The PDK used here is ASAP7 with modified .lib files: the timing, capacitance and power values were changed, while the .lef, .gds and wire RC files are unchanged. All results below are for the modified .lib, and differ from what the original PDK gives.

## src/rtl/instr_encoder.sv

```systemverilog
// instr_encoder: turns field-level instruction requests into 32-bit MIPS words
// and writes them sequentially into instruction memory. LI is expanded into
// LUI+ORI when its upper half is non-zero, otherwise it becomes a single ORI.
// All outputs are registered except that req_ready is gated by clear so that
// a clear always wins over a simultaneous request.

module instr_encoder #(
    parameter int ADDR_W    = 8,
    parameter int BASE_ADDR = 0,
    parameter int DEPTH     = 256
) (
    input  logic              clk,
    input  logic              reset,
    input  logic              clear,
    input  logic              req_valid,
    output logic              req_ready,
    input  logic [3:0]        req_kind,
    input  logic [4:0]        req_rs,
    input  logic [4:0]        req_rt,
    input  logic [4:0]        req_rd,
    input  logic [4:0]        req_shamt,
    input  logic [5:0]        req_funct,
    input  logic [31:0]       req_imm,
    output logic              mem_we,
    output logic [ADDR_W-1:0] mem_addr,
    output logic [31:0]       mem_wdata,
    output logic [ADDR_W:0]   word_cnt,
    output logic              full,
    output logic              err_illegal,
    output logic              err_overflow
);

    localparam int CNT_W = ADDR_W + 1;

    // Word counter reaches DEPTH at most, which fits in ADDR_W+1 bits.
    localparam logic [CNT_W-1:0]  DEPTH_C = CNT_W'(DEPTH);
    localparam logic [ADDR_W-1:0] BASE_C  = ADDR_W'(BASE_ADDR);

    // Request kinds
    localparam logic [3:0] KIND_R    = 4'd0;
    localparam logic [3:0] KIND_ADDI = 4'd1;
    localparam logic [3:0] KIND_ORI  = 4'd2;
    localparam logic [3:0] KIND_ANDI = 4'd3;
    localparam logic [3:0] KIND_LUI  = 4'd4;
    localparam logic [3:0] KIND_LW   = 4'd5;
    localparam logic [3:0] KIND_SW   = 4'd6;
    localparam logic [3:0] KIND_BEQ  = 4'd7;
    localparam logic [3:0] KIND_BNE  = 4'd8;
    localparam logic [3:0] KIND_J    = 4'd9;
    localparam logic [3:0] KIND_JAL  = 4'd10;
    localparam logic [3:0] KIND_LI   = 4'd11;

    // MIPS primary opcodes
    localparam logic [5:0] OP_RTYPE = 6'h00;
    localparam logic [5:0] OP_J     = 6'h02;
    localparam logic [5:0] OP_JAL   = 6'h03;
    localparam logic [5:0] OP_BEQ   = 6'h04;
    localparam logic [5:0] OP_BNE   = 6'h05;
    localparam logic [5:0] OP_ADDI  = 6'h08;
    localparam logic [5:0] OP_ANDI  = 6'h0c;
    localparam logic [5:0] OP_ORI   = 6'h0d;
    localparam logic [5:0] OP_LUI   = 6'h0f;
    localparam logic [5:0] OP_LW    = 6'h23;
    localparam logic [5:0] OP_SW    = 6'h2b;

    typedef enum logic [1:0] {
        ST_IDLE    = 2'd0,
        ST_EMIT    = 2'd1,
        ST_EMIT_HI = 2'd2,
        ST_EMIT_LO = 2'd3
    } state_t;

    // I-type word: opcode, rs, rt, 16-bit immediate
    function automatic logic [31:0] enc_itype(
        input logic [5:0]  op,
        input logic [4:0]  rs,
        input logic [4:0]  rt,
        input logic [15:0] imm16
    );
        return {op, rs, rt, imm16};
    endfunction

    // J-type word: opcode plus word index of the byte target
    function automatic logic [31:0] enc_jtype(
        input logic [5:0]  op,
        input logic [31:0] byte_target
    );
        return {op, byte_target[27:2]};
    endfunction

    state_t            state_q, state_d;
    logic              mem_we_q, mem_we_d;
    logic [ADDR_W-1:0] mem_addr_q, mem_addr_d;
    logic [31:0]       mem_wdata_q, mem_wdata_d;
    logic [31:0]       pend_word_q, pend_word_d;
    logic [CNT_W-1:0]  word_cnt_q, word_cnt_d;
    logic              full_q, full_d;
    logic              err_illegal_q, err_illegal_d;
    logic              err_overflow_q, err_overflow_d;
    logic              req_ready_q, req_ready_d;

    logic [31:0]       first_word_s;
    logic [31:0]       second_word_s;
    logic              two_word_s;
    logic              illegal_s;
    logic [CNT_W-1:0]  free_s;
    logic              overflow_s;
    logic              accept_s;

    // Encode the current request fields into one or two instruction words
    always_comb begin
        first_word_s  = 32'h0000_0000;
        second_word_s = 32'h0000_0000;
        two_word_s    = 1'b0;
        illegal_s     = 1'b0;
        case (req_kind)
            KIND_R:    first_word_s = {OP_RTYPE, req_rs, req_rt, req_rd, req_shamt, req_funct};
            KIND_ADDI: first_word_s = enc_itype(OP_ADDI, req_rs, req_rt, req_imm[15:0]);
            KIND_ORI:  first_word_s = enc_itype(OP_ORI,  req_rs, req_rt, req_imm[15:0]);
            KIND_ANDI: first_word_s = enc_itype(OP_ANDI, req_rs, req_rt, req_imm[15:0]);
            KIND_LUI:  first_word_s = enc_itype(OP_LUI,  5'd0,   req_rt, req_imm[15:0]);
            KIND_LW:   first_word_s = enc_itype(OP_LW,   req_rs, req_rt, req_imm[15:0]);
            KIND_SW:   first_word_s = enc_itype(OP_SW,   req_rs, req_rt, req_imm[15:0]);
            KIND_BEQ:  first_word_s = enc_itype(OP_BEQ,  req_rs, req_rt, req_imm[15:0]);
            KIND_BNE:  first_word_s = enc_itype(OP_BNE,  req_rs, req_rt, req_imm[15:0]);
            KIND_J:    first_word_s = enc_jtype(OP_J,   req_imm);
            KIND_JAL:  first_word_s = enc_jtype(OP_JAL, req_imm);
            KIND_LI: begin
                if (req_imm[31:16] == 16'h0000) begin
                    // Small constant: a single ORI from $0 is enough
                    first_word_s = enc_itype(OP_ORI, 5'd0, req_rt, req_imm[15:0]);
                end else begin
                    two_word_s    = 1'b1;
                    first_word_s  = enc_itype(OP_LUI, 5'd0,   req_rt, req_imm[31:16]);
                    second_word_s = enc_itype(OP_ORI, req_rt, req_rt, req_imm[15:0]);
                end
            end
            default:   illegal_s = 1'b1;
        endcase
    end

    // Handshake and capacity checks for the incoming request
    always_comb begin
        req_ready  = req_ready_q & ~clear;
        accept_s   = req_valid & req_ready & (state_q == ST_IDLE);
        free_s     = DEPTH_C - word_cnt_q;
        overflow_s = two_word_s & (free_s == CNT_W'(1));
    end

    // Next-state and registered-output computation
    always_comb begin
        state_d        = state_q;
        mem_we_d       = 1'b0;
        mem_wdata_d    = mem_wdata_q;
        pend_word_d    = pend_word_q;
        word_cnt_d     = word_cnt_q;
        err_illegal_d  = err_illegal_q;
        err_overflow_d = err_overflow_q;
        case (state_q)
            ST_IDLE: begin
                if (clear) begin
                    word_cnt_d     = {CNT_W{1'b0}};
                    err_illegal_d  = 1'b0;
                    err_overflow_d = 1'b0;
                end else if (accept_s) begin
                    if (illegal_s) begin
                        // Consume the request, write nothing
                        err_illegal_d = 1'b1;
                        state_d       = ST_EMIT;
                    end else if (overflow_s) begin
                        // LI needs two slots but only one is left
                        err_overflow_d = 1'b1;
                        state_d        = ST_EMIT;
                    end else if (two_word_s) begin
                        mem_we_d    = 1'b1;
                        mem_wdata_d = first_word_s;
                        pend_word_d = second_word_s;
                        state_d     = ST_EMIT_HI;
                    end else begin
                        mem_we_d    = 1'b1;
                        mem_wdata_d = first_word_s;
                        state_d     = ST_EMIT;
                    end
                end else begin
                    state_d = ST_IDLE;
                end
            end
            ST_EMIT: begin
                // A rejected request passes through here with no strobe
                if (mem_we_q) begin
                    word_cnt_d = word_cnt_q + CNT_W'(1);
                end else begin
                    word_cnt_d = word_cnt_q;
                end
                state_d = ST_IDLE;
            end
            ST_EMIT_HI: begin
                word_cnt_d  = word_cnt_q + CNT_W'(1);
                mem_we_d    = 1'b1;
                mem_wdata_d = pend_word_q;
                state_d     = ST_EMIT_LO;
            end
            ST_EMIT_LO: begin
                word_cnt_d = word_cnt_q + CNT_W'(1);
                state_d    = ST_IDLE;
            end
            default: begin
                state_d = ST_IDLE;
            end
        endcase
        // The address always tracks the next free slot, so the LO word
        // automatically lands one above the HI word.
        mem_addr_d  = BASE_C + word_cnt_d[ADDR_W-1:0];
        full_d      = (word_cnt_d == DEPTH_C);
        req_ready_d = (state_d == ST_IDLE) & ~full_d;
    end

    // State and output registers with synchronous reset
    always_ff @(posedge clk) begin
        if (reset) begin
            state_q        <= ST_IDLE;
            mem_we_q       <= 1'b0;
            mem_addr_q     <= BASE_C;
            mem_wdata_q    <= 32'h0000_0000;
            pend_word_q    <= 32'h0000_0000;
            word_cnt_q     <= {CNT_W{1'b0}};
            full_q         <= 1'b0;
            err_illegal_q  <= 1'b0;
            err_overflow_q <= 1'b0;
            req_ready_q    <= 1'b1;
        end else begin
            state_q        <= state_d;
            mem_we_q       <= mem_we_d;
            mem_addr_q     <= mem_addr_d;
            mem_wdata_q    <= mem_wdata_d;
            pend_word_q    <= pend_word_d;
            word_cnt_q     <= word_cnt_d;
            full_q         <= full_d;
            err_illegal_q  <= err_illegal_d;
            err_overflow_q <= err_overflow_d;
            req_ready_q    <= req_ready_d;
        end
    end

    // Drive outputs from their registers
    always_comb begin
        mem_we       = mem_we_q;
        mem_addr     = mem_addr_q;
        mem_wdata    = mem_wdata_q;
        word_cnt     = word_cnt_q;
        full         = full_q;
        err_illegal  = err_illegal_q;
        err_overflow = err_overflow_q;
    end

endmodule
```

## config.mk

```make
export PLATFORM = asap7
export DESIGN_NAME = instr_encoder
export DESIGN_NICKNAME = d
export VERILOG_FILES = /design/src/rtl/instr_encoder.sv
export SDC_FILE = /design/constraint.sdc
export NUM_CORES = 1
export LEC_CHECK = 0
export BC_NLDM_LIB_FILES = /design/modified/asap7sc7p5t_AO_RVT_FF_nldm_211120.lib /design/modified/asap7sc7p5t_INVBUF_RVT_FF_nldm_220122.lib /design/modified/asap7sc7p5t_OA_RVT_FF_nldm_211120.lib /design/modified/asap7sc7p5t_SIMPLE_RVT_FF_nldm_211120.lib /design/modified/asap7sc7p5t_SEQ_RVT_FF_nldm_220123.lib
export BUFFER_PORTS_ARGS = -buffer_cell BUFx3_ASAP7_75t_R
export CORE_ASPECT_RATIO = 1.1
export CORE_MARGIN = 1
export CORE_UTILIZATION = 32
export CORNER = BC
export CTS_CLUSTER_DIAMETER = 15
export CTS_CLUSTER_SIZE = 40
export DETAILED_ROUTE_END_ITERATION = 8
export SKIP_LAST_GASP = 1
export SYNTH_ARGS = -nofsm -noshare
export SYNTH_HDL_FRONTEND = slang
export SYNTH_SLANG_ARGS = --single-unit
export TNS_END_PERCENT = 10
```

## constraint.sdc

```tcl
# times in ps, capacitances in fF
create_clock -name clk -period 420 [get_ports clk]
set_input_delay 63 -clock clk [delete_from_list [all_inputs] [get_ports clk]]
set_output_delay 63 -clock clk [all_outputs]
set_load 5 [all_outputs]
```

## asap7_excerpts/config.mk

```make
# Some lines of asap7/config.mk
# The design's config.mk overrides what is set with ?=.
export DONT_USE_CELLS          = *x1p*_ASAP7* *xp*_ASAP7*
export DONT_USE_CELLS          += SDF* ICG*
export IO_PLACER_H             ?= M4
export IO_PLACER_V             ?= M5
export MIN_ROUTING_LAYER       ?= M2
export MIN_CLK_ROUTING_LAYER   ?= M4
export MAX_ROUTING_LAYER       ?= M7
```

## asap7_excerpts/tech.lef

```lef
# Some lines of asap7/lef/asap7_tech_1x_201209.lef
LAYER M1
  TYPE ROUTING ;
  DIRECTION VERTICAL ;
  PITCH 0.036 ;
  WIDTH 0.018 ;
END M1
LAYER M2
  TYPE ROUTING ;
  DIRECTION HORIZONTAL ;
  WIDTH 0.018 ;
  PITCH 0.045 0.036 ;
END M2
LAYER M3
  TYPE ROUTING ;
  DIRECTION VERTICAL ;
  PITCH 0.036 ;
  WIDTH 0.018 ;
END M3
LAYER M4
  TYPE ROUTING ;
  DIRECTION HORIZONTAL ;
  PITCH 0.048 ;
  WIDTH 0.024 ;
END M4
LAYER M5
  TYPE ROUTING ;
  DIRECTION VERTICAL ;
  PITCH 0.048 ;
  WIDTH 0.024 ;
END M5
LAYER M6
  TYPE ROUTING ;
  DIRECTION HORIZONTAL ;
  PITCH 0.064 ;
  WIDTH 0.032 ;
END M6
LAYER M7
  TYPE ROUTING ;
  DIRECTION VERTICAL ;
  PITCH 0.064 ;
  WIDTH 0.032 ;
  TYPE ROUTING ;
  DIRECTION VERTICAL ;
END M7
# Some lines of asap7/lef/asap7sc7p5t_28_R_1x_220121a.lef
SITE asap7sc7p5t
  CLASS CORE ;
  SIZE 0.054 BY 0.270 ;
END asap7sc7p5t
```

## asap7_excerpts/setRC.tcl

```tcl
# Some lines of asap7/setRC.tcl
# kohm/um and fF/um, for estimates until the routed wires are extracted.
set_layer_rc -layer M2 -resistance 4.62311E-02 -capacitance 1.84542E-01
set_layer_rc -layer M3 -resistance 3.63251E-02 -capacitance 1.53955E-01
set_layer_rc -layer M4 -resistance 2.03083E-02 -capacitance 1.89434E-01
set_layer_rc -layer M5 -resistance 1.93005E-02 -capacitance 1.71593E-01
set_layer_rc -layer M6 -resistance 1.18619E-02 -capacitance 1.76146E-01
set_layer_rc -layer M7 -resistance 1.25311E-02 -capacitance 1.47030E-01
set_wire_rc -signal -resistance 3.23151E-02 -capacitance 1.73323E-01
set_wire_rc -clock -resistance 5.13971E-02 -capacitance 1.44549E-01
```

## asap7_excerpts/modified/cells.lib

```liberty
/* modified .lib (not the original values) */
/* An excerpt, not the whole library; the values are the modified ones that the flow read. It holds,
   for a selection of cell families, the type with the most instances after synthesis of run 1. It
   also covers part of the worst setup path after synthesis of run 1. Some of that path's arcs have
   their delay table, with only the index points near the path's slews and loads. Where several
   tables fit an arc's edges, the slowest sets its delay; tables that set no delay on this path are
   left out. Further tables are examples, with their first few index points only. Units and nominal
   conditions, the same in each file, are given once. Other cells, attributes and tables are
   omitted. */
/* /design/modified/asap7sc7p5t_AO_RVT_FF_nldm_211120.lib (modified) */
library (asap7sc7p5t_AO_RVT_FF_nldm_211120) {
  delay_model : table_lookup;
  capacitive_load_unit (1,ff);
  leakage_power_unit : "1pW";
  time_unit : "1ps";
  voltage_unit : "1V";
  input_threshold_pct_fall : 50;
  input_threshold_pct_rise : 50;
  nom_voltage : 0.77;
  output_threshold_pct_fall : 50;
  output_threshold_pct_rise : 50;
  slew_lower_threshold_pct_fall : 10;
  slew_lower_threshold_pct_rise : 10;
  slew_upper_threshold_pct_fall : 90;
  slew_upper_threshold_pct_rise : 90;
  lu_table_template (delay_template_7x7_x1) {
    variable_1 : input_net_transition;
    variable_2 : total_output_net_capacitance;
  }
  power_lut_template (power_template_7x7_x1) {
    variable_1 : input_transition_time;
    variable_2 : total_output_net_capacitance;
  }
  cell (AOI21x1_ASAP7_75t_R) {
    area : 0.11664;
    leakage_power () {
      value : 75.945;
    }
    pin (Y) {
      direction : output;
      function : "(!A1 * !B) + (!A2 * !B)";
      max_capacitance : 23.04;
      timing () {
        related_pin : "A1";
        timing_sense : negative_unate;
        timing_type : combinational;
        cell_rise (delay_template_7x7_x1) {
          index_1 ("5, 10");
          index_2 ("0.36, 0.72, 1.44");
          values ( \
            "5.25196, 6.16385, 7.9013", \
            "6.07935, 7.09308, 8.86063" \
          );
        }
      }
      internal_power () {
        related_pin : "B";
        when : "(!A1 * !A2)";
        rise_power (power_template_7x7_x1) {
          index_1 ("5, 10");
          index_2 ("0.36, 0.72");
          values ( \
            "0.253344, 0.257074", \
            "0.249081, 0.25115" \
          );
        }
      }
    }
    pin (A1) {
      direction : input;
      capacitance : 1.36377;
    }
    pin (A2) {
      direction : input;
      capacitance : 1.19875;
    }
    pin (B) {
      direction : input;
      capacitance : 1.36578;
    }
  }
}
/* /design/modified/asap7sc7p5t_INVBUF_RVT_FF_nldm_220122.lib (modified) */
library (asap7sc7p5t_INVBUF_RVT_FF_nldm_211120) {
  lu_table_template (delay_template_7x7_x1) {
    variable_1 : input_net_transition;
    variable_2 : total_output_net_capacitance;
  }
  cell (BUFx2_ASAP7_75t_R) {
    area : 0.0729;
    leakage_power () {
      value : 107.853;
    }
    pin (Y) {
      direction : output;
      function : "A";
      max_capacitance : 92.16;
    }
    pin (A) {
      direction : input;
      capacitance : 0.542419;
    }
  }
  cell (BUFx6f_ASAP7_75t_R) {
    area : 0.1458;
    pin (Y) {
      direction : output;
      function : "A";
      max_capacitance : 184.32;
      timing () {
        related_pin : "A";
        timing_sense : positive_unate;
        timing_type : combinational;
        cell_fall (delay_template_7x7_x1) {
          index_1 ("10, 20");
          index_2 ("2.88, 5.76, 11.52");
          values ( \
            "19.7803, 22.1765, 26.2626", \
            "24.3321, 26.7654, 30.7766" \
          );
        }
      }
    }
    pin (A) {
      direction : input;
      capacitance : 1.25317;
    }
  }
  cell (INVx1_ASAP7_75t_R) {
    area : 0.04374;
    leakage_power () {
      value : 50.2289;
    }
    pin (Y) {
      direction : output;
      function : "!A";
      max_capacitance : 46.08;
      timing () {
        related_pin : "A";
        timing_sense : negative_unate;
        timing_type : combinational;
        cell_rise (delay_template_7x7_x1) {
          index_1 ("5, 10");
          index_2 ("0.72, 1.44, 2.88");
          values ( \
            "5.5599, 7.67398, 11.8137", \
            "7.14212, 9.4742, 13.5953" \
          );
        }
      }
    }
    pin (A) {
      direction : input;
      capacitance : 0.793111;
    }
  }
}
/* /design/modified/asap7sc7p5t_OA_RVT_FF_nldm_211120.lib (modified) */
library (asap7sc7p5t_OA_RVT_FF_nldm_211120) {
  lu_table_template (delay_template_7x7_x1) {
    variable_1 : input_net_transition;
    variable_2 : total_output_net_capacitance;
  }
  power_lut_template (power_template_7x7_x1) {
    variable_1 : input_transition_time;
    variable_2 : total_output_net_capacitance;
  }
  cell (OA211x2_ASAP7_75t_R) {
    area : 0.11664;
    leakage_power () {
      value : 121.956;
    }
    pin (Y) {
      direction : output;
      function : "(A1 * B * C) + (A2 * B * C)";
      max_capacitance : 92.16;
      timing () {
        related_pin : "B";
        timing_sense : positive_unate;
        timing_type : combinational;
        when : "(A1 * A2 * C)";
        cell_fall (delay_template_7x7_x1) {
          index_1 ("5, 10");
          index_2 ("1.44, 2.88, 5.76");
          values ( \
            "40.9134, 45.5197, 52.8366", \
            "43.4472, 48.0482, 55.3819" \
          );
        }
      }
      internal_power () {
        related_pin : "C";
        when : "(!A1 * A2 * B)";
        rise_power (power_template_7x7_x1) {
          index_1 ("5, 10, 20");
          index_2 ("1.44, 2.88, 5.76");
          values ( \
            "0.16931, 0.173736, 0.180548", \
            "0.16774, 0.172016, 0.178887", \
            "0.165791, 0.169403, 0.171511" \
          );
        }
      }
    }
    pin (A1) {
      direction : input;
      capacitance : 0.476226;
    }
    pin (A2) {
      direction : input;
      capacitance : 0.501969;
    }
    pin (B) {
      direction : input;
      capacitance : 0.384575;
    }
    pin (C) {
      direction : input;
      capacitance : 0.39359;
    }
  }
}
/* /design/modified/asap7sc7p5t_SIMPLE_RVT_FF_nldm_211120.lib (modified) */
library (asap7sc7p5t_SIMPLE_RVT_FF_nldm_250407) {
  lu_table_template (delay_template_7x7) {
    variable_1 : input_net_transition;
    variable_2 : total_output_net_capacitance;
  }
  cell (AND3x1_ASAP7_75t_R) {
    area : 0.08748;
    cell_leakage_power : 64.4823;
    leakage_power () {
      value : 64.4823;
    }
    pin (Y) {
      direction : output;
      function : "(A * B * C)";
      max_capacitance : 46.08;
      timing () {
        related_pin : "A";
        timing_sense : positive_unate;
        timing_type : combinational;
        cell_rise (delay_template_7x7) {
          index_1 ("5, 10");
          index_2 ("0.72, 1.44, 2.88");
          values ( \
            "24.2119, 28.147, 34.8664", \
            "26.1422, 30.0553, 36.7643" \
          );
        }
      }
    }
    pin (A) {
      direction : input;
      capacitance : 0.797053;
    }
    pin (B) {
      direction : input;
      capacitance : 0.747185;
    }
    pin (C) {
      direction : input;
      capacitance : 0.787409;
    }
  }
  cell (NAND2x1_ASAP7_75t_R) {
    area : 0.08748;
    cell_leakage_power : 105.883;
    leakage_power () {
      value : 105.883;
    }
    pin (Y) {
      direction : output;
      function : "(!A) + (!B)";
      max_capacitance : 46.08;
      timing () {
        related_pin : "B";
        timing_sense : negative_unate;
        timing_type : combinational;
        cell_fall (delay_template_7x7) {
          index_1 ("10, 20");
          index_2 ("0.72, 1.44");
          values ( \
            "7.39537, 9.57575", \
            "8.9565, 11.8508" \
          );
        }
      }
    }
    pin (A) {
      direction : input;
      capacitance : 1.32715;
    }
    pin (B) {
      direction : input;
      capacitance : 1.32908;
    }
  }
  cell (NOR2x1_ASAP7_75t_R) {
    area : 0.08748;
    cell_leakage_power : 69.7268;
    leakage_power () {
      value : 69.7268;
    }
    pin (Y) {
      direction : output;
      function : "(!A * !B)";
      max_capacitance : 46.08;
      timing () {
        related_pin : "B";
        timing_sense : negative_unate;
        timing_type : combinational;
        cell_rise (delay_template_7x7) {
          index_1 ("20, 40");
          index_2 ("0.72, 1.44, 2.88, 5.76");
          values ( \
            "8.84519, 11.5454, 15.8773, 23.1459", \
            "11.1428, 14.6526, 20.309, 29.1874" \
          );
        }
      }
    }
    pin (A) {
      direction : input;
      capacitance : 1.1657;
    }
    pin (B) {
      direction : input;
      capacitance : 1.18148;
    }
  }
  cell (OR3x1_ASAP7_75t_R) {
    area : 0.08748;
    cell_leakage_power : 65.526;
    leakage_power () {
      value : 65.526;
    }
    pin (Y) {
      direction : output;
      function : "(A) + (B) + (C)";
      max_capacitance : 46.08;
      timing () {
        related_pin : "A";
        timing_sense : positive_unate;
        timing_type : combinational;
        cell_rise (delay_template_7x7) {
          index_1 ("5, 10, 20");
          index_2 ("0.72, 1.44, 2.88");
          values ( \
            "13.1809, 15.9273, 21.0749", \
            "15.0377, 17.7875, 22.945", \
            "17.574, 20.3634, 25.5915" \
          );
        }
      }
    }
    pin (A) {
      direction : input;
      capacitance : 0.640621;
    }
    pin (B) {
      direction : input;
      capacitance : 0.600923;
    }
    pin (C) {
      direction : input;
      capacitance : 0.633343;
    }
  }
  cell (OR4x1_ASAP7_75t_R) {
    area : 0.10206;
    pin (Y) {
      direction : output;
      function : "(A) + (B) + (C) + (D)";
      max_capacitance : 46.08;
      timing () {
        related_pin : "D";
        timing_sense : positive_unate;
        timing_type : combinational;
        cell_fall (delay_template_7x7) {
          index_1 ("20, 40");
          index_2 ("0.72, 1.44, 2.88");
          values ( \
            "36.6678, 40.474, 46.6803", \
            "39.8049, 43.6919, 49.9877" \
          );
        }
      }
    }
    pin (A) {
      direction : input;
      capacitance : 0.643791;
    }
    pin (B) {
      direction : input;
      capacitance : 0.601372;
    }
    pin (C) {
      direction : input;
      capacitance : 0.600087;
    }
    pin (D) {
      direction : input;
      capacitance : 0.617834;
    }
  }
  cell (TIELOx1_ASAP7_75t_R) {
    area : 0.04374;
    cell_leakage_power : 1.13366;
    leakage_power () {
      value : 1.13366;
    }
    pin (L) {
      direction : output;
      function : "0";
    }
  }
  cell (XOR2x2_ASAP7_75t_R) {
    area : 0.16038;
    cell_leakage_power : 192.418;
    leakage_power () {
      value : 192.418;
    }
    pin (Y) {
      direction : output;
      function : "(A * !B) + (!A * B)";
      max_capacitance : 92.16;
      timing () {
        related_pin : "A";
        timing_sense : non_unate;
        timing_type : combinational;
        cell_rise (delay_template_7x7) {
          index_1 ("5, 10, 20");
          index_2 ("1.44, 2.88");
          values ( \
            "24.4097, 27.1416", \
            "25.9603, 28.6965", \
            "28.6569, 31.3954" \
          );
        }
      }
    }
    pin (A) {
      direction : input;
      capacitance : 0.955993;
    }
    pin (B) {
      direction : input;
      capacitance : 1.03847;
    }
  }
}
/* /design/modified/asap7sc7p5t_SEQ_RVT_FF_nldm_220123.lib (modified) */
library (asap7sc7p5t_SEQ_RVT_FF_nldm_220123) {
  lu_table_template (delay_template_7x7) {
    variable_1 : input_net_transition;
    variable_2 : total_output_net_capacitance;
  }
  power_lut_template (passive_power_template_7x1) {
    variable_1 : input_transition_time;
  }
  cell (DFFHQNx1_ASAP7_75t_R) {
    area : 0.2916;
    leakage_power () {
      value : 215.498;
    }
    pin (QN) {
      direction : output;
      function : "IQN";
      max_capacitance : 46.08;
      timing () {
        related_pin : "CLK";
        timing_sense : non_unate;
        timing_type : rising_edge;
        cell_fall (delay_template_7x7) {
          index_1 ("5, 10");
          index_2 ("0.72, 1.44, 2.88");
          values ( \
            "36.4097, 40.4416, 46.969", \
            "38.133, 42.1683, 48.6973" \
          );
        }
      }
    }
    pin (CLK) {
      direction : input;
      capacitance : 0.642072;
      internal_power () {
        when : "(!D * !QN)";
        fall_power (passive_power_template_7x1) {
          index_1 ("5, 10, 20");
          values ( \
            "0.715339, 0.709565, 0.704426" \
          );
        }
      }
    }
    pin (D) {
      direction : input;
      capacitance : 0.76426;
    }
    ff (IQN,IQNN) {
      clocked_on : "CLK";
      next_state : "!D";
    }
  }
}
```

Results with the modified .lib:
# --- Yosys cells after proc, flatten, opt, wreduce, memory -nomap -nowiden ---
# Index checks and enable logic that the tools add are counted.
word_totals:
  elab_cells: 88
  out_inout_bits: 54
  input_bits: 66
  register_bits: 88
classes:
  addsub: 2
  mux: 32
  bitwise: 8
  n_reduce_logical: 15
  eq_ne: 21
ops:
  columns: ["cell", "n"]
  rows:
  - ["32-bit case mux with 12 select lines", 1]
  - ["32-bit two-way mux", 4]
  - ["32-bit case mux with 2 select lines", 1]
  - ["30-bit two-way mux", 2]
  - ["28-bit two-way mux", 1]
  - ["9-bit case mux with 3 select lines", 1]
  - ["9-bit two-way mux", 2]
  - ["4-bit by 3-bit == test with 1-bit output (second input constant)", 4]
  - ["4-bit == test (second input constant)", 4]
  - ["16-bit zero test", 1]
  - ["1-bit two-way mux", 13]
  - ["12-bit OR reduction", 1]
  - ["2-bit two-way mux", 5]
  - ["9-bit by 1-bit adder with 9-bit output (second input constant)", 1]
  - ["9-bit by 1-bit == test with 1-bit output (second input constant)", 1]
  - ["9-bit == test (second input constant)", 1]
  - ["9-bit subtractor (first input constant)", 1]
  - ["4-bit by 2-bit == test with 1-bit output (second input constant)", 2]
  - ["2-bit inequality test (second input constant)", 4]
  - ["2-bit nonzero test", 4]
  - ["2-bit case mux with 3 select lines", 1]
  - ["6-bit AND reduction", 1]
  - ["1-bit bitwise AND", 5]
  - ["5-bit AND reduction", 1]
  - ["11 further kinds", 16]

# --- Depth between registers and ports, before layout ---
# Gate-level depths: netlist of run 1.
logic_depth:
  depth_word: 11
  mapped_depth: 9

# --- Worst setup path before layout of run 1 ---
# OpenSTA, ideal clock, no wires.
synth_timing:
  path_kind: "reg-to-reg"
  from: "register, netlist name mem_addr[3]"
  to: "register pend_word_q[10]"
  path_buffers: 3
  required_ps: 406.4
  synth_period_minus_slack_ps: 316.6
  path_stages_with_launch: 10
  t_arrival_ps: 303.0
  slack_ps: 103.4
  path_cell_list: "DFFHQNx1 BUFx6f OR5x2 OR4x1 NOR2x1 OR3x1 BUFx6f BUFx12f NAND2x1 OA211x2"
synth_rtl:
  columns: ["item", "line_no", "text"]
  rows:
  - ["end signal, assigned", "236", "pend_word_q <= pend_word_d;"]
  - ["end, declared", "95", "logic [31:0] pend_word_q, pend_word_d;"]

# --- The excerpt's cells in the synthesized netlist of run 1 ---
synth_cells_by_type:
  columns: ["cell", "n", "total_area_um2"]
  rows:
  - ["DFFHQNx1", 69, 20.120]
  - ["INVx1", 52, 2.274]
  - ["AOI21x1", 44, 5.132]
  - ["BUFx2", 37, 2.697]
  - ["NAND2x1", 29, 2.537]
  - ["OA211x2", 27, 3.149]
  - ["NOR2x1", 23, 2.012]
  - ["AND3x1", 15, 1.312]
  - ["OR3x1", 8, 0.700]
  - ["OR4x1", 7, 0.714]
  - ["XOR2x2", 2, 0.321]
  - ["BUFx6f", 2, 0.292]
  - ["TIELOx1", 1, 0.044]
  - ["other types (18)", 120, 15.017]
  - ["total", 436, 56.323]

# --- Slew, load and delay along the worst setup path after synthesis of run 1 ---
# OpenSTA, ideal clock, no wires.
synth_launch:
  path_kind: "reg-to-reg"
  launch_clock_arrival_ps: 0.0
synth_path_arcs:
  columns: ["cell", "pins", "edge_in_out", "input_transition_ps", "load_cap_fF", "cell_delay_ps"]
  rows:
  - ["DFFHQNx1", "CLK->QN", "rise->fall", 0.0, 1.25, 37.7]
  - ["BUFx6f", "A->Y", "fall->fall", 18.3, 5.45, 25.7]
  - ["OR5x2", "D->Y", "fall->fall", 12.3, 4.41, 61.0]
  - ["OR4x1", "D->Y", "fall->fall", 29.2, 1.78, 43.4]
  - ["NOR2x1", "B->Y", "fall->rise", 20.9, 1.97, 13.3]
  - ["OR3x1", "A->Y", "rise->rise", 19.9, 1.25, 19.6]
  - ["BUFx6f", "A->Y", "rise->rise", 13.3, 11.50, 26.9]
  - ["BUFx12f", "A->Y", "rise->rise", 22.2, 13.27, 27.4]
  - ["NAND2x1", "B->Y", "rise->fall", 17.4, 0.38, 7.3]
  - ["OA211x2", "B->Y", "fall->fall", 8.9, 0.76, 40.7]
synth_capture:
  t_arrival_ps: 303.0
  required_ps: 406.4
  slack_ps: 103.4

Results with the modified .lib:
==> summary.md, run 1 <==
| Metric | Value |
|---|---|
| Clock root cell | BUFx4 |
| Post-Synthesis Cells | 436 |
| Fmax | 2.942 GHz |
| Crit end category | register |
| Worst endpoint data arrival time | 407 ps |
| Yosys cell types | 31 |
| Die H | 15.91 µm |
| DP HPWL | 1.121 mm |
| Most frequent cells in the layout | 124 x BUFx3, 69 x DFFHQNx1, 52 x INVx1 |
| Cells after DPL | 618 |
| Max Slew Vio Count | 0 |
| Leak | 52.20 nW |
| Share of cells above drive strength 1 | 39.10% |
| PD cells | 9625 nW/µm² |
| Worst Tran Pin Value | 169.5 ps |
| Fin crit share | 80.93% |
| Final wirelength | 1.508 mm |
| Final Hold Viols | 0 |
| DR WL M4 | 187 µm |
| Area growth, synth to finish | 22.86% |
| Vias per cell | 7.309 |
| Critical Path Fanout Max | 28 |
| Latest clock arrival within the worst-skew pair | 73 ps |
| Most common cell after layout, fill and taps aside | BUFx3 |
| Final setup viols | 0 |
| DR WL/cell | 2.379 µm |
| Number of gates resized after CTS | 0 |
| 1st-iter DRT viols | 151 |
| Starting Density | 32.51% |
| DRT Pass-1 Iters | 4 |
| Core footprint | 173.3 µm² |
| Routability congestion estimate | 0.5939 |
| Yosys warns | 1 |
| Pin count of the biggest net entering global routing | 31 |
| Remaining DRCs | 0 |
| Worst min path class | input pin to register |
| Critical path class | register to register |
| Largest area contributor in the netlist | DFFHQNx1 |
| GRT overflow | 0 |
| Util after Layout | 39.94% |
| Max-slew headroom | 47.02% |
| Peak supply drop | 3.439 mV |
| Syn_nets | 502 |
| Max-cap violations | 0 |
| RSZ-0062 raised after global routing | no |
| TritonCTS clock tree | built |
| First-pass GRT wire length | 2.299 mm |
| CTS hold repair buffers | 0 |
| Fin Clk Skew | 4.407 ps |
| Routed via count | 4634 |
| Synthesized area per cell | 0.1292 µm² |
| Clk sinks | 69 |
| Rows | 51 |
| Boundary Pins | 120 |
| Worst EP required | 487 ps |
| Tot Pwr | 0.6660 mW |
| Clock Tree Buf Depth | 2 |
| Antenna Cells | 0 |
| Status | complete, no violations |
| GRT Total Usage | 7.919% |
| Setup TNS | 0 ps |
| Ranking of synthesized cells by area | DFFHQNx1 36%, AOI21x1 9.1%, AO221x1 7.2% |
| WL M3 | 680 µm |
| H-tree lvl count | 3 |
| Post-DRT Antenna Nets | 0 |
| CP startpoint kind | register |
| Die width | 14.65 µm |
| Sequential area share after synthesis | 35.72% |
| Post-CTS Setup Bufs | 0 |
| Final nets | 593 |
| Num CTS Buffers | 9 |
| Vias in the first global route | 4288 |
| Layout Cells excl Fill | 634 |
| Die area | 233.1 µm² |
| Area fraction of the dominant cell type after synthesis | 35.72% |
| Mapped Area | 56.32 µm² |
| Worst-path clk slew | 31 ps |
| Port buffer count | 118 |
| FF+latch count, synth | 69 |
| Routed length on M2 | 581 µm |
| Post-layout minimum cycle time | 339.9 ps |
-- registers in the layout, summed over array words and instances, names as in the netlist --
| register | flops |
|---|---|
| err_illegal | 1 |
| err_overflow | 1 |
| full | 1 |
| mem_addr | 7 |
| mem_wdata | 31 |
| mem_we | 1 |
| pend_word_q | 22 |
| req_ready_q | 1 |
| state_q | 2 |
| word_cnt | 2 |
-- worst paths after layout --
| kind | cells past startpoint | slack (ps) | from | to |
|---|---|---|---|---|
| max | 6 | 80 | mem_addr[3] | mem_wdata[29] |
| min | 4 | 16 | req_imm[10] | mem_wdata[10] |
| max reg2reg | 6 | 80 | mem_addr[3] | mem_wdata[29] |
| min reg2reg | 1 | 41 | mem_wdata[0] | mem_wdata[0] |
-- metrics by stage --
| stage | worst slack [ps] | hold WS, ps | cell area [µm²] |
|---|---|---|---|
| 6_report | 80.10 | 15.86 | 69.20 |
| 5_1_grt | 66.39 | 11.05 | 69.20 |
| 4_1_cts | 79.94 | 14.25 | 69.20 |
| 3_5_place_dp | 79.61 | 40.34 | 66.44 |
| 3_3_place_gp | 84.39 | 39.95 | 66.44 |
| 2_1_floorplan | 103.4 | 39.18 | 56.32 |
-- critical path: stages (launching register included) --
cell	delay, ps
DFFHQNx1	65
OR5x2	69
OR2x2	34
AO211x2	19
NAND2x1	16
AND2x2	93
AOI211x1	33
-- kinds of logic (layout without fill, tap and decap cells) --
group / count (synthesis) / count (layout) / synth area share, %
compound gates: 169 / 169 / 37.02
simple gates: 99 / 99 / 15.87
buf+inv: 96 / 192 / 10.74
flops: 69 / 69 / 35.72
xor+xnor: 2 / 2 / 0.5695
other cells: 1 / 1 / 0.07766
-- final cells by class --
cell class / instances / area [µm²]
tie: 1 / 0.04374
fill: 929 / 104.1
tap: 102 / 2.974
sequential: 69 / 20.12
clock inverter: 2 / 0.2041
clock buffer: 14 / 2.552
multi-input combinational: 270 / 30.12
inverter: 52 / 2.274
timing repair buffer: 124 / 10.91
-- synth_stat cells --
cell type and number:
AO222x2 16, BUFx12f 2, OA211x2 27, BUFx6f 2
AND5x1 2, OAI21x1 5, OR2x2 2, AND3x1 15
AND4x1 3, OR4x1 7, TIELOx1 1, AND2x2 8
OR5x2 1, AO22x1 1, BUFx3 3, NAND2x1 29
AO211x2 1, NOR2x1 23, AOI211x1 4, OR3x1 8
INVx1 52, AO32x1 3, AOI21x1 44, OR5x1 1
AO221x1 28, AO21x1 30, BUFx2 37, OA21x2 9
OA33x2 1, DFFHQNx1 69, XOR2x2 2
-- power by group --
group	switching [mW]	total, mW	internal, mW
logic	0.0678	0.118	0.0505
registers	0.00793	0.262	0.255
clock network	0.111	0.285	0.174
-- per-layer routing --
layer	vias up	GRT usage, %
M1	1765	-
M2	2484	18.07
M3	328	14.76
M4	55	3.235
M5	2	2.794
M6	0	0
M7	-	0
Note: power is estimated with default switching activity, not from simulation.
==> run 2, diff against run 1 <==
Settings changed: ABC_AREA from default to 1.
Clock period 420 ps to 320 ps, I/O delays scaled along.
Results with the modified .lib:
==> summary.md, run 2 <==
| Metric | Value |
|---|---|
| Status | complete, no violations |
| Max-slew headroom | 58.53% (+12 points) |
| Number of gates resized after CTS | 0 (unchanged) |
| Share of cells above drive strength 1 | 24.71% (-14 points) |
| Post-Synthesis Cells | 649 (+49%) |
| Vias in the first global route | 5210 (+22%) |
| Final setup viols | 0 (unchanged) |
| Pin count of the biggest net entering global routing | 27 (-13%) |
| Area fraction of the dominant cell type after synthesis | 27.77% (-8.0 points) |
| Ys flop type | DFFHQNx1 |
| Post-layout minimum cycle time | 281.7 ps (-58.16 ps) |
| Worst endpoint data arrival time | 345 ps (-62 ps) |
| Boundary Pins | 120 (unchanged) |
| Post-CTS Setup Bufs | 0 (unchanged) |
| Sequential area share after synthesis | 27.77% (-8.0 points) |
| Clk sinks | 69 (unchanged) |
| R2R Path Start | mem_addr[0] |
| Largest area contributor in the netlist | DFFHQNx1 |
| Fin Clk Skew | 4.631 ps (+0.2239 ps) |
| Max Slew Vio Count | 0 (unchanged) |
| Fillers | 1189 (+28%) |
| Peak supply drop | 2.854 mV (-17%) |
| Num CTS Buffers | 9 (unchanged) |
| Largest register FFs | 31 (unchanged) |
| Setup crit start | mem_addr[0] |
| Most common cell after layout, fill and taps aside | INVx1 |
| CTS hold repair buffers | 22 (+22) |
| Hold path start | req_rt[3] |
| Setup TNS | 0 ps (unchanged) |
| H-tree lvl count | 3 (unchanged) |
| Synth cell count leaders | 161 x INVx1, 88 x NOR2x1, 69 x DFFHQNx1 |
| Yosys warns | 1 (unchanged) |
| Clock Tree Buf Depth | 2 (unchanged) |
| Ranking of synthesized cells by area | DFFHQNx1 28%, NOR3x1 11%, NOR2x1 11% |
| Final nets | 843 (+42%) |
| Worst Tran Pin Value | 132.7 ps (-36.83 ps) |
| Most frequent cells in the layout | 161 x INVx1, 129 x BUFx3, 87 x NOR2x1 |
| Starting Density | 32.33% (-0.18 points) |
| Mapped Area | 72.45 µm² (+29%) |
| Worst EP required | 383 ps (-104 ps) |
| Fin crit share | 88.04% (+7.1 points) |
| DP HPWL | 1.320 mm (+18%) |
| DRT Pass-1 Iters | 3 (-1) |
| Max-cap violations | 0 (unchanged) |
| Area growth, synth to finish | 22.12% |
| Vias per cell | 6.087 (-17%) |
| PD cells | 9404 nW/µm² (-2.3%) |
| Routability congestion estimate | 0.5536 (-6.8%) |
| Fmax | 3.549 GHz (+21%) |
| GRT overflow | 0 (unchanged) |
| 1st-iter DRT viols | 95 (-37%) |
| Hold WS | 7.528 ps (-8.337 ps) |
| Post-DRT Antenna Nets | 0 (unchanged) |
| Final Hold Viols | 0 (unchanged) |
| Die area | 290.6 µm² (+25%) |
| Rows | 58 (+14%) |
| Port buffer count | 118 (unchanged) |
| Synthesized area per cell | 0.1116 µm² (-14%) |
| Most instantiated library cell after synthesis | INVx1 |
| Yosys cell types | 29 (-6.5%) |
| Leak | 68.94 nW (+32%) |
| DR WL/cell | 1.804 µm (-24%) |
| Latest clock arrival within the worst-skew pair | 74 ps (about the same) |
| GRT Total Usage | 6.973% (-0.95 points) |
| Final wirelength | 1.618 mm (+7.3%) |
| Die width | 16.35 µm (+12%) |
| Routed via count | 5460 (+18%) |
| First-pass GRT wire length | 2.573 mm (+12%) |
| Antenna Cells | 0 (unchanged) |
| Worst-path clk slew | 30 ps (about the same) |
| Fraction of registers with async set or reset after synthesis | 0% (unchanged) |
| Critical path class | register to register |
| Crit end category | register |
| TritonCTS clock tree | built |
| Die H | 17.78 µm (+12%) |
| FF+latch count, synth | 69 (unchanged) |
| Syn_nets | 715 (+42%) |
| Critical Path Fanout Max | 23 (-18%) |
| CP startpoint kind | register |
| Core footprint | 224.1 µm² (+29%) |
| Remaining DRCs | 0 (unchanged) |
| Clock root cell | BUFx4 |
| Worst min path class | input pin to register |
| RSZ-0062 raised after global routing | no |
[run 2: changes by cell type after synthesis, moves of 6 or more]
cell	delta
INVx1	+109
NOR2x1	+65
NOR3x1	+50
AO21x1	+31
OA211x2	-27
AO221x1	-26
OAI21x1	+22
AOI21x1	+19
AO222x2	-16
AOI211x1	+16
NAND2x1	-9
OR3x1	-8
AND2x2	-6
AND3x1	+6
[run 2: worst max-delay path: stages, from the launching register on]
cell      delay [ps]
DFFHQNx1          65
NOR2x2            23
NAND2x2           26
NOR2x2            15
NAND2x2           15
NAND2x1           14
NOR2x1            27
BUFx6f            45
OAI21x1           21
AOI21x1           12
[run 2: kinds of logic (layout without fill, tap and decap cells)]
family                 after synthesis  count (layout)  share of synthesized area, %
AO/OA/AOI/OAI                      182             182                         28.48
AND/OR/NAND/NOR                    190             190                         28.60
XOR/XNOR                             2               2                        0.4427
buffers and inverters              205             337                         14.65
other                                1               1                       0.06037
flip-flops                          69              69                         27.77
[run 2: layout make-up]
class	instances	area, µm²	share of cell area [%]
clock buffers	12	1.677	1.895
clock inverters	3	0.2479	0.2802
inverters	163	7.159	8.092
multi-input cells	374	41.73	47.17
flip-flops and latches	69	20.12	22.74
well taps	116	3.383	3.823
tie cells	1	0.04374	0.04944
repair buffers	159	14.11	15.95
[run 2: path summary, 6_finish.rpt]
path	end	cells after the start	slack, ps
setup / recovery	pend_word_q[10]	9	38
hold / removal	pend_word_q[24]	4	8
setup reg to reg	pend_word_q[10]	9	38
hold reg to reg	err_overflow	1	43
[run 2: stage by stage]
stage | total power, mW | worst slack, ps | instance area (µm²) | utilization (%) | std cells
after floorplan | 0.4914 | 44.95 | 72.45 | - | 649
after global placement | 0.5524 | 29.10 | 84.94 | 37.91 | 860
after detailed placement | 0.5526 | 24.01 | 84.94 | 37.91 | 860
after CTS | 0.8386 | 38.96 | 88.47 | 39.48 | 897
after global routing | 0.8572 | 25.46 | 88.47 | 39.48 | 897
final | 0.8320 | 38.26 | 88.47 | 39.48 | 897
[run 2: where the power goes]
group / internal [mW] / switching [mW] / leakage, nW
registers: 0.333 / 0.00604 / 16.2
clock network: 0.144 / 0.143 / 2.06
logic: 0.0783 / 0.127 / 50.7
[run 2: routing by layer]
| layer | vias up | global-route usage, % | wire (µm) |
|---|---|---|---|
| M5 | 0 | 2.274 | 53 |
| M6 | 0 | 0 | 0 |
| M7 | - | 0 | 0 |
| M4 | 55 | 2.853 | 146 |
| M1 | 2284 | - | - |
| M2 | 2885 | 15.95 | 675 |
| M3 | 236 | 13.18 | 743 |
==> run 3, diff against run 2 <==
Settings changed: CORE_MARGIN 1 to 0.75, MAX_ROUTING_LAYER from default to M5.
Results with the modified .lib:
==> summary.md, run 3 (synthesis results as in run 2) <==
| Metric | Value |
|---|---|
| Setup TNS | 0 ps (unchanged) |
| Core footprint | 224.1 µm² (unchanged) |
| Die area | 273.8 µm² (-5.8%) |
| Max Slew Vio Count | 0 (unchanged) |
| Max-cap violations | 0 (unchanged) |
| Peak supply drop | 2.549 mV (-11%) |
| Latest clock arrival within the worst-skew pair | 73 ps (about the same) |
| Starting Density | 32.33% (unchanged) |
| Worst EP required | 380 ps (-3 ps) |
| Num CTS Buffers | 9 (unchanged) |
| Comb pwr share | 24.2% (-0.5 points) |
| Fmax | 3.457 GHz (-2.6%) |
| CP startpoint kind | register |
| Most common cell after layout, fill and taps aside | INVx1 |
| Port buffer count | 118 (unchanged) |
| Clock power share | 35.8% (+1.2 points) |
| Critical Path Fanout Max | 25 (+8.7%) |
| Routability congestion estimate | 0.5995 (+8.3%) |
| Worst min path class | input pin to register |
| Critical path class | register to register |
| 1st-iter DRT viols | 70 (-26%) |
| DP HPWL | 1.278 mm (-3.2%) |
| Leak | 68.52 nW (-0.61%) |
| Antenna Cells | 0 (unchanged) |
| Remaining DRCs | 0 (unchanged) |
| Clock Tree Buf Depth | 2 (unchanged) |
| H-tree lvl count | 3 (unchanged) |
| Sw Pwr | 0.2768 mW (about the same) |
| Die width | 15.85 µm (-3.1%) |
| PD cells | 9607 nW/µm² (+2.2%) |
| Boundary Pins | 120 (unchanged) |
| Number of gates resized after CTS | 0 (unchanged) |
| Util after Layout | 39.33% (-0.15 points) |
| Seq pwr share | 40.0% (-0.7 points) |
| Final setup viols | 0 (unchanged) |
| Post-DP Area | 84.48 µm² (-0.55%) |
| Worst endpoint data arrival time | 350 ps (+5 ps) |
| Pin count of the biggest net entering global routing | 41 (+52%) |
| RSZ-0062 raised after global routing | no |
| Crit end category | register |
| Fin Clk Skew | 4.417 ps (-0.2139 ps) |
| Max-slew headroom | 48.55% (-10 points) |
| DR WL/cell | 1.834 µm (+1.7%) |
| Largest register FFs | 31 (unchanged) |
| Post-DRT Antenna Nets | 0 (unchanged) |
| Tot Pwr | 0.8467 mW (+1.8%) |
| Final wirelength | 1.638 mm (+1.2%) |
| Clock root cell | BUFx4 |
| Rows | 58 (unchanged) |
| Clk sinks | 69 (unchanged) |
| Hold WS | 8.030 ps (+0.5026 ps) |
| Worst Tran Pin Value | 164.6 ps (+31.95 ps) |
| Vias in the first global route | 5376 (+3.2%) |
| Status | complete, no violations |
| DRT Pass-1 Iters | 3 (unchanged) |
| GRT overflow | 0 (unchanged) |
| GRT Total Usage | 9.903% (+2.9 points) |
| Vias per cell | 6.132 (+0.74%) |
| Die H | 17.28 µm (-2.8%) |
| TritonCTS clock tree | built |
| Switching share of power | 32.69% (-0.55 points) |
| Fin crit share | 90.39% (+2.3 points) |
| Post-CTS Setup Bufs | 0 (unchanged) |
| Share of cells above drive strength 1 | 24.32% (-0.39 points) |
| Post-layout minimum cycle time | 289.2 ps (+7.509 ps) |
| P_int | 0.5699 mW (+2.6%) |
| Final nets | 839 (-0.47%) |
| Design area | 88.14 µm² (-0.38%) |
| Most frequent cells in the layout | 161 x INVx1, 126 x BUFx3, 87 x NOR2x1 |
| Routed via count | 5476 (+0.29%) |
| Worst-path clk slew | 29 ps (about the same) |
| First-pass GRT wire length | 2.637 mm (+2.5%) |
| Final Hold Viols | 0 (unchanged) |
| Area growth, synth to finish | 21.65% |
==> run 3: cell types whose count changed in the layout (fill, tap and decap cells not counted) <==
cell	previous run	this run
INVx5	1	0
INVx4	0	1
BUFx6f	9	7
BUFx12	1	2
BUFx3	129	126
==> run 3: area by class of cell <==
type                            count  area, µm²
Clock buffer                       12      1.823
Timing Repair Buffer              155      13.65
Tie cell                            1    0.04374
Sequential cell                    69      20.12
Fill cell                        1204      136.0
Inverter                          163      7.159
Tap cell                          116      3.383
Multi-Input combinational cell    374      41.73
Clock inverter                      3     0.2333
==> run 3: through the flow <==
step / setup WS [ps] / instances
global route: 16.99 / 893
finish: 30.76 / 893
CTS: 29.23 / 893
floorplan: 44.95 / 649
detailed placement: 31.50 / 856
global placement: 31.04 / 856
==> run 3: critical path, cell delays in order (launching register included) <==
cell      delay (ps)
DFFHQNx1          65
NOR2x2            23
NAND2x2           26
NOR2x2            15
NAND2x2           14
INVx2             14
AOI21x1           20
BUFx6f            47
INVx1             16
NOR2x1            11
AOI21x1            8
NOR2x1             9
==> run 3: layer usage <==
| metal | global-route usage [%] | wire length [µm] | vias up |
|---|---|---|---|
| M7 | - | 0 | - |
| M6 | - | 0 | 0 |
| M4 | 1.986 | 119 | 59 |
| M3 | 14.99 | 781 | 256 |
| M1 | - | - | 2276 |
| M5 | 2.383 | 55 | 0 |
| M2 | 17.74 | 681 | 2885 |
==> run 3: power groups by stage <==
stage | clock, mW | sequential [mW] | combinational (mW)
after floorplan | 0 | 0.351 | 0.140
after global placement | 0 | 0.352 | 0.200
after detailed placement | 0 | 0.352 | 0.200
after CTS | 0.306 | 0.339 | 0.207
after global routing | 0.317 | 0.340 | 0.215
final | 0.303 | 0.339 | 0.205
==> run 3: worst paths after layout <==
path	start	endpoint	slack, ps	cells after the start
max	mem_addr[0]	mem_wdata[31]	31	11
min	req_rt[1]	pend_word_q[22]	8	4
max reg2reg	mem_addr[0]	mem_wdata[31]	31	11
min reg2reg	err_overflow	err_overflow	42	1
==> run 3: what timing repair did <==
action                                  in CTS  in global routing
endpoints found under the hold margin       39                  0
hold buffers                                22                  0
endpoints found under the setup margin       0                  0
